**src/rtl/cpu_pkg.sv**
```systemverilog
// Shared widths, reset constants and the fetch-buffer entry type for the MIPS core.
package cpu_pkg;

  localparam int unsigned INSTR_W = 32;
  localparam int unsigned ADDR_W  = 32;
  localparam int unsigned DEPTH   = 2;
  localparam int unsigned CNT_W   = 2;

  localparam logic [ADDR_W-1:0]  RESET_PC_DEF = 32'h0000_0000;
  localparam logic [INSTR_W-1:0] NOP          = 32'h0000_0000;

  // One fetched instruction together with its fall-through address.
  typedef struct packed {
    logic [INSTR_W-1:0] instr;
    logic [ADDR_W-1:0]  pc_plus4;
  } fetch_entry_t;

endpackage

```
**src/rtl/fetch_fifo.sv**
```systemverilog
// Two-entry fetch buffer: strict FIFO order, synchronous flush, registered head.
module fetch_fifo
  import cpu_pkg::*;
(
  input  logic               clk,
  input  logic               reset,
  input  logic               flush,
  input  logic               push,
  input  logic               pop,
  input  fetch_entry_t       wdata,
  output fetch_entry_t       rdata,
  output logic [CNT_W-1:0]   count
);

  fetch_entry_t mem [DEPTH];
  logic         wr_ptr;
  logic         rd_ptr;

  // Entry storage; cleared on reset so the head reads as zero.
  always_ff @(posedge clk or negedge reset) begin
    if (!reset) begin
      for (int i = 0; i < int'(DEPTH); i++) begin
        mem[i] <= '{instr: NOP, pc_plus4: '0};
      end
    end else if (push && !flush) begin
      mem[wr_ptr] <= wdata;
    end
  end

  // Pointers and occupancy; a flush discards everything, including any entry popped this cycle.
  always_ff @(posedge clk or negedge reset) begin
    if (!reset) begin
      wr_ptr <= 1'b0;
      rd_ptr <= 1'b0;
      count  <= '0;
    end else if (flush) begin
      wr_ptr <= 1'b0;
      rd_ptr <= 1'b0;
      count  <= '0;
    end else begin
      if (push) wr_ptr <= ~wr_ptr;
      if (pop)  rd_ptr <= ~rd_ptr;
      count <= count + CNT_W'(push) - CNT_W'(pop);
    end
  end

  assign rdata = mem[rd_ptr];

endmodule

```
**src/rtl/fetch_stage.sv**
```systemverilog
// Instruction fetch: PC register, next-PC selection and a two-entry buffer toward decode.
module fetch_stage
  import cpu_pkg::*;
#(
  parameter logic [ADDR_W-1:0] RESET_PC = RESET_PC_DEF
) (
  input  logic               clk,
  input  logic               reset,
  output logic [ADDR_W-1:0]  imem_addr,
  input  logic [INSTR_W-1:0] imem_data,
  input  logic               redirect_valid,
  input  logic [ADDR_W-1:0]  redirect_pc,
  input  logic               id_ready,
  output logic               id_valid,
  output logic [INSTR_W-1:0] id_instr,
  output logic [ADDR_W-1:0]  id_pc_plus4
);

  logic [ADDR_W-1:0] pc;
  logic [ADDR_W-1:0] pc_next_c;
  logic [ADDR_W-1:0] pc_plus4_c;
  logic [CNT_W-1:0]  count;
  logic              push_c;
  logic              pop_c;
  fetch_entry_t      wdata_c;
  fetch_entry_t      head;

  assign pc_plus4_c = pc + ADDR_W'(4);
  assign pop_c      = id_valid & id_ready;
  assign push_c     = ((count < CNT_W'(DEPTH)) | pop_c) & ~redirect_valid;
  assign wdata_c    = '{instr: imem_data, pc_plus4: pc_plus4_c};

  // Next-PC: redirect wins, otherwise advance only when the fetched word was accepted.
  always_comb begin
    pc_next_c = pc;
    if (redirect_valid) begin
      pc_next_c = redirect_pc & ~ADDR_W'(3);
    end else if (push_c) begin
      pc_next_c = pc_plus4_c;
    end
  end

  // Program counter.
  always_ff @(posedge clk or negedge reset) begin
    if (!reset) begin
      pc <= RESET_PC;
    end else begin
      pc <= pc_next_c;
    end
  end

  fetch_fifo u_fifo (
    .clk   (clk),
    .reset (reset),
    .flush (redirect_valid),
    .push  (push_c),
    .pop   (pop_c),
    .wdata (wdata_c),
    .rdata (head),
    .count (count)
  );

  assign imem_addr   = pc;
  assign id_valid    = (count != '0);
  assign id_instr    = head.instr;
  assign id_pc_plus4 = head.pc_plus4;

endmodule
```
**config.mk**
```make
export PLATFORM = ihp-sg13g2
export DESIGN_NAME = fetch_stage
export DESIGN_NICKNAME = d
export VERILOG_FILES = /design/src/rtl/cpu_pkg.sv /design/src/rtl/fetch_fifo.sv /design/src/rtl/fetch_stage.sv
export SDC_FILE = /design/constraint.sdc
export NUM_CORES = 1
export LEC_CHECK = 0
export BUFFER_PORTS_ARGS = -buffer_cell sg13g2_buf_1
export CORE_MARGIN = 35
export CORE_UTILIZATION = 56
export DETAILED_ROUTE_END_ITERATION = 16
export GPL_TIMING_DRIVEN = 0
export PLACE_DENSITY_LB_ADDON = 0.3
export SYNTH_ARGS = -nofsm -noshare
export SYNTH_HDL_FRONTEND = slang
export SYNTH_SLANG_ARGS = --single-unit
```
**constraint.sdc**
```tcl
create_clock -name clk -period 1.45 [get_ports clk]
set_input_delay 0.29 -clock clk [delete_from_list [all_inputs] [get_ports clk]]
set_output_delay 0.29 -clock clk [all_outputs]
set_load 0.02 [all_outputs]
```
==> results by group, run 1 <==
STA
  – F_max: 699 MHz
  – TNS Setup: 0 ns
  – Rel. slew slack: 0.887
  – Final hold violations: 0
  – Final min period: 1.43 ns
  – Finish-stage setup viols: 0
  – Count of pins over their slew limit: 0
  – RSZ-0062 raised after global routing: yes
  – Pins over their fanout limit: 1
  – Slew at the pin with the worst max-slew slack: 0.283 ns
  – Worst Skew: 0.00609 ns
  – Tcrit/Tclk final: 0.986

Logic synthesis
  – Sequential fraction of the synthesis area: 0.558
  – Synth unique cells: 28
  – Yosys warning count: 1
  – Synth Area per Inst: 20.2 µm²
  – Area of the mapped netlist: between 10000 and 15000 µm²
  – Count of state elements after synthesis: 158
  – Cells after Synth: 687
  – Post-synth top flop: dfrbpq_1

Floorplan
  – Tapcell Cnt: 0
  – I/O Pins: 165
  – Initial core utilization: 0.585
  – Die Area: 51700 µm²
  – Die Y: 227 µm
  – Core ar.: 23700 µm²
  – Rows: 40
  – Die width: roughly 230 µm

Route
  – Post-DR wirelength/cell: 34.7 µm
  – Drt first-iter violations: approximately 420
  – Vias: 6289
  – Avg Vias per Cell: 6.41
  – DRT Wirelength: between 30 and 40 mm
  – Final ANT Viol Nets: 0
  – Metal4 routed WL: 1.07 mm
  – Initial DRT Pass Iterations: 5
  – Wl on Metal2: 17.7 mm
  – Routed Metal3 length: ~15 mm
  – DRC: 0

Clock tree
  – CTS tree: built
  – CTS Buf Count: between 40 and 50
  – # clock sinks: around 160
  – Clock Latency Late Sink: 0.37 ns
  – CTS Hold Buffers Added: 0
  – Clock buffer depth: 3
  – H-tree depth: 5
  – Clock root buffer: buf_8
  – Clock transition at the registers of the reported paths: 0.03 ns

Outcome
  – Status: complete, but fails checks
  – Failing checks: max-fanout violations

Power
  – Leakage: 526 nW
  – Cell area power density: just over 800 nW/µm²
  – VDD IR max: 0.0161 V
  – Final Power: 14.5 mW

GRT
  – Number of global-route vias before repair: 6444
  – First-pass GRT wire length: 49.7 mm
  – Tot GR Track Use: 0.0850
  – Global route overflow: 0
  – Largest net degree at the start of global routing: 17
  – Antenna violations before repair: 0

Hold path
  – Class of the tightest hold or removal check: in2reg

Placed design
  – Post-DP HPWL: 26.4 mm
  – Port buffer count: 158
  – RD Place Congestion: 0.547
  – Placed cell areas: 15500 µm²

Critical path
  – Critical path type: reg2out
  – Crit path DAT: 1.14 ns
  – Req. time, crit path: 1.16 ns
  – CP Capture Type: output port
  – CP Max Fanout: 8
  – Startpoint Class: register

Layout
  – FILL cells: roughly 960
  – Antenna Cells: 0
  – Area Overhead vs Synth: 28.4%
  – Share of post-route cells with drive strength above 1: 0.174
  – NumNets Final: roughly 1000
  – Cell area after layout: 17800 µm²

Flow run
  – Total of max-cap violations: 0
-- sequential cells by signal, indices dropped and copies added (netlist names) --
| signal | flops |
|---|---|
| u_fifo.count | 2 |
| u_fifo.rd_ptr | 1 |
| imem_addr | 30 |
| u_fifo.wr_ptr | 1 |
| u_fifo.mem | 124 |
-- path summary, 6_finish.rpt --
| check | from | endpoint | slack (ns) | cells after the start |
|---|---|---|---|---|
| worst max register to register | imem_addr[9] | imem_addr[26] | 0.03 | 10 |
| max in group asynchronous | reset | u_fifo.mem[85] | 0.39 | 5 |
| worst max-delay path | u_fifo.rd_ptr | id_instr[13] | 0.02 | 5 |
| min in group asynchronous | reset | u_fifo.mem[87] | 0.48 | 3 |
| worst min register to register | u_fifo.mem[19] | u_fifo.mem[19] | 0.28 | 2 |
| worst min-delay path | redirect_pc[14] | imem_addr[14] | 0.08 | 3 |
-- worst max-delay path, cell delays in order (launching register included) --
cell and delay (ns):
dfrbpq_2 0.19, buf_8 0.09, buf_4 0.11, buf_8 0.09
mux2_1 0.19, buf_8 0.10
-- through the flow --
step	util	setup WS, ns	instances	hold WS (ns)
finish	0.751	0.0197	981	0.0824
global route	0.751	-0.0487	981	0.0594
CTS	0.736	-0.00973	972	0.0623
detailed placement	0.655	-0.453	916	0.277
global placement	0.634	-2.62	848	0.272
floorplan	-	0.118	690	0.263
-- cell usage after synthesis (3+ instances only) --
master,instances,area (µm²)
dfrbpq_1,158,7740
mux2_1,128,2320
nand2_1,75,544
o21ai_1,59,535
buf_1,46,334
nor2_1,45,327
xor2_1,33,479
a21oi_1,31,281
xnor2_1,28,406
nand3_1,20,181
nand4_1,17,185
nor3_1,8,72.6
inv_1,6,32.7
and2_1,4,36.3
buf_2,4,36.3
buf_8,4,94.3
nor4_1,4,43.5
nor2b_1,3,27.2
-- routing by layer --
metal,part of all wire,global-route usage
Metal4,0.031,0.00233
Metal5,0,0
Metal3,0.45,0.135
Metal2,0.52,0.211
-- cell families after synthesis --
logic type,count (synthesis),share of synthesized area
buf+inv,62,0.0379
compound gates,90,0.0588
other cells,1,0.000523
mux,128,0.167
xor+xnor,61,0.0638
simple gates,187,0.114
flops,158,0.558
-- where the power goes --
group	switching, mW	internal (mW)
combinational	1.23	1.18
sequential	0.352	7.00
clock	1.46	3.27
total	3.04	11.4
-- cell type report --
cell class,count,area [µm²],area share
tie,4,29.0,0.00163
inverter,6,32.7,0.00183
clock buffer,49,1500,0.0844
timing repair buffer,246,2280,0.128
clock inverter,2,10.9,0.000611
multi-input combinational,466,5670,0.318
sequential,158,7750,0.435
buffer,50,541,0.0303
-- layout by cell type (no fill, tap or decap), types with 28 or more instances in the layout --
cell,n
a21oi_1,31
buf_1,197
buf_2,51
buf_8,59
dfrbpq_1,150
mux2_1,128
nand2_1,74
nor2_1,44
o21ai_1,59
xnor2_1,28
xor2_1,33
-- timing repair --
item	4_1_cts	5_1_grt
hold endpoints to repair	0	0
setup endpoints to repair	164	140
gates resized for setup	100	55
setup buffers	7	13
pin swaps	4	17
No activity file was read; power rests on OpenSTA's default activity.
==> run 2, diff against run 1 <==
CORE_UTILIZATION = 60   (was 56)
clock period = 1.67 ns   (was 1.45 ns; I/O delays follow)
==> run 2 against run 1 <==
  * The run still ends with max-fanout violations unresolved
  * Clock skew fell by 0.00068 ns
  * Die area fell by 4.6%
  * Power fell by 14%
  * Global-route usage rose by 0.41 points
  * Hold slack improved by 0.039 ns
  * Sequential cell count did not move
  * Sequential power fell by 13%
  * Sequential share of layout area rose by 1.4 points
  * First-iteration DRC count rose by 4.8%
  * Setup slack improved by 0.022 ns
==> results by group, run 2 (synthesis results as in run 1) <==
Floorplan
  – Rows: 39 (-2.5%)
  – Initial core utilization: 0.621 (+0.0359)
  – Core ar.: 22400 µm² (-5.8%)
  – Die Area: 49300 µm² (-4.6%)
  – Tapcell Cnt: 0 (unchanged)
  – Die width: 222 µm (-2.3%)
  – I/O Pins: 165 (unchanged)
  – Die Y: 222 µm (-2.3%)

Power
  – Switching part of the total: 0.211 (+0.00127)
  – Logic gate share of total power: 0.154 (-0.012)
  – Net Switching: 2.62 mW (-14%)
  – Register share of total power: 0.514 (+0.007)
  – VDD IR max: 0.00938 V (-42%)
  – Clock network power share: 0.332 (+0.005)
  – Leakage: 464 nW (-12%)
  – Cell area power density: 719 nW/µm² (-12%)
  – Pint: 9.78 mW (-15%)

GRT
  – First-pass GRT wire length: 49.1 mm (-1.3%)
  – Largest net degree at the start of global routing: 17 (unchanged)
  – Number of global-route vias before repair: 6542 (+1.5%)
  – Tot GR Track Use: 0.0891 (+0.00406)
  – Antenna violations before repair: 0 (unchanged)
  – Global route overflow: 0 (unchanged)

Layout
  – Share of post-route cells with drive strength above 1: 0.0959 (-0.0784)
  – Antenna Cells: 0 (unchanged)
  – Leading cell types in the layout, fill and taps excluded: buf_1, dfrbpq_1, mux2_1, nand2_1, o21ai_1
  – Fin util: 0.771 (+0.0200)
  – Largest Register: u_fifo.mem
  – Area Overhead vs Synth: 24.2%
  – Max reg flops: 124 (unchanged)
  – NumNets Final: 1038 (-1.0%)
  – FILL cells: 866 (-10%)
  – Commonest non-fill, non-tap cell in the layout: buf_1

STA
  – F_max: 614 MHz
  – Rel. slew slack: 0.870 (-0.0173)
  – Finish-stage setup viols: 0 (unchanged)
  – Worst hold slack: 0.122 ns (+0.0394 ns)
  – Pins over their fanout limit: 1 (unchanged)
  – Final setup margin: 0.0421 ns (+0.0224 ns)
  – Worst Skew: 0.00541 ns (-0.000679 ns)
  – Tcrit/Tclk final: 0.975
  – TNS Setup: 0 ns (unchanged)
  – Final hold violations: 0 (unchanged)
  – Final min period: 1.63 ns
  – Count of pins over their slew limit: 0 (unchanged)
  – Slew at the pin with the worst max-slew slack: 0.327 ns (+0.0434 ns)

Clock tree
  – CTS tree: built
  – CTS Hold Buffers Added: 0 (unchanged)
  – Clock root buffer: buf_8
  – Clock transition at the registers of the reported paths: 0.03 ns (about the same)
  – H-tree depth: 5 (unchanged)
  – CTS Buf Count: 49 (unchanged)
  – Clock Latency Late Sink: 0.37 ns (about the same)
  – # clock sinks: 158 (unchanged)
  – Clock buffer depth: 3 (unchanged)

Route
  – Metal4 routed WL: 1.57 mm (+47%)
  – Drt first-iter violations: 441 (+4.8%)
  – DRC: 0 (unchanged)
  – DRT Wirelength: 33.5 mm (-1.4%)
  – Avg Vias per Cell: 6.39 (-0.35%)
  – Initial DRT Pass Iterations: 4 (-1)
  – Routed Metal3 length: 14.7 mm (-3.6%)
  – Post-DR wirelength/cell: 34.6 µm (-0.26%)
  – Vias: 6197 (-1.5%)
  – Wl on Metal2: 17.3 mm (-2.4%)
  – Final ANT Viol Nets: 0 (unchanged)

Critical path
  – CP Capture Type: register
  – Crit path top cell by count: buf_2
  – CP cell instances: buf_1 > nand3_1 > nor2_1 > buf_2 > buf_2 > buf_4 > buf_2 > nand4_1 > xor2_1 > o21ai_1
  – Slowest CP cell: dfrbpq_1
  – Req. time, crit path: 1.91 ns (+0.75 ns)
  – Crit path DAT: 1.87 ns (+0.73 ns)
  – Crit path largest cell delay: 0.18 ns (about the same)
  – CP Max Fanout: 8 (unchanged)
  – Startpoint Class: register
  – Critical path type: reg2reg

Placed design
  – Place WS: -0.289 ns (+0.163 ns)
  – Post-DP HPWL: 26.3 mm (-0.12%)
  – RD Place Congestion: 0.555 (+1.5%)
  – Port buffer count: 158 (unchanged)

Hold path
  – Class of the tightest hold or removal check: in2reg

Flow run
  – Total of max-cap violations: 0 (unchanged)

Outcome
  – Status: complete, but fails checks
  – Failing checks: max-fanout violations
-- run 2: cell types whose count changed in the layout (fill, tap and decap cells not counted), sizes merged --
| cell | change |
|---|---|
| buf | -11 |
-- run 2: per-layer routing --
metal,vias up,share of wire,global-route usage
Metal1,3061,-,-
Metal2,2908,0.51,0.224
Metal3,228,0.44,0.140
Metal4,0,0.047,0.00195
Metal5,-,0,0
-- run 2: worst max-delay path: cells and delay by family, from the launching register on --
kind                      cells  cell delay, ns
xor gates and xnor gates      1            0.14
DFF                           1            0.18
and+or+nand+nor               3            0.45
AOI/OAI and AO/OA             1            0.09
buffers and inverters         5            0.65
-- run 2: repair_timing --
item                                    in CTS  in global routing
pin swaps                                    2                  3
setup buffers                                2                  3
cloned                                       0                  0
gates resized for setup                     23                 18
endpoints found under the setup margin      91                118
-- run 2: power groups by stage --
stage	clock [mW]	sequential, mW	combinational [mW]
5_1_grt	4.30	6.42	2.08
6_report	4.12	6.37	1.91
2_1_floorplan	0	6.34	1.18
3_5_place_dp	0	6.40	1.88
3_3_place_gp	0	6.41	1.78
4_1_cts	4.12	6.37	1.92
-- run 2: final cells by class --
| class | count | area [µm²] | area share |
|---|---|---|---|
| repair buffers | 230 | 1820 | 0.105 |
| multi-input cells | 466 | 5610 | 0.325 |
| inverters | 6 | 32.7 | 0.00189 |
| clock inverters | 2 | 10.9 | 0.000631 |
| clock buffers | 49 | 1500 | 0.0872 |
| tie cells | 4 | 29.0 | 0.00168 |
| plain buffers | 55 | 494 | 0.0286 |
| flip-flops and latches | 158 | 7740 | 0.449 |
-- run 2: through the flow --
| step | instances | total power [mW] | instance area, µm² |
|---|---|---|---|
| after floorplan | 690 | 7.52 | 13900 |
| after global placement | 848 | 8.19 | 15000 |
| after detailed placement | 915 | 8.27 | 15500 |
| after CTS | 967 | 12.4 | 17100 |
| after global routing | 970 | 12.8 | 17200 |
| final | 970 | 12.4 | 17200 |
-- run 2: path summary, 6_finish.rpt --
| path | from | cells after the start | slack [ns] | end |
|---|---|---|---|---|
| hold reg to reg | u_fifo.mem[14] | 2 | 0.28 | u_fifo.mem[14] |
| min in group asynchronous | reset | 2 | 0.41 | u_fifo.mem[86] |
| setup reg to reg | imem_addr[14] | 10 | 0.04 | imem_addr[29] |
| hold / removal | redirect_pc[13] | 3 | 0.12 | imem_addr[13] |
| setup / recovery | imem_addr[14] | 10 | 0.04 | imem_addr[29] |
| max in group asynchronous | reset | 4 | 0.66 | u_fifo.mem[85] |
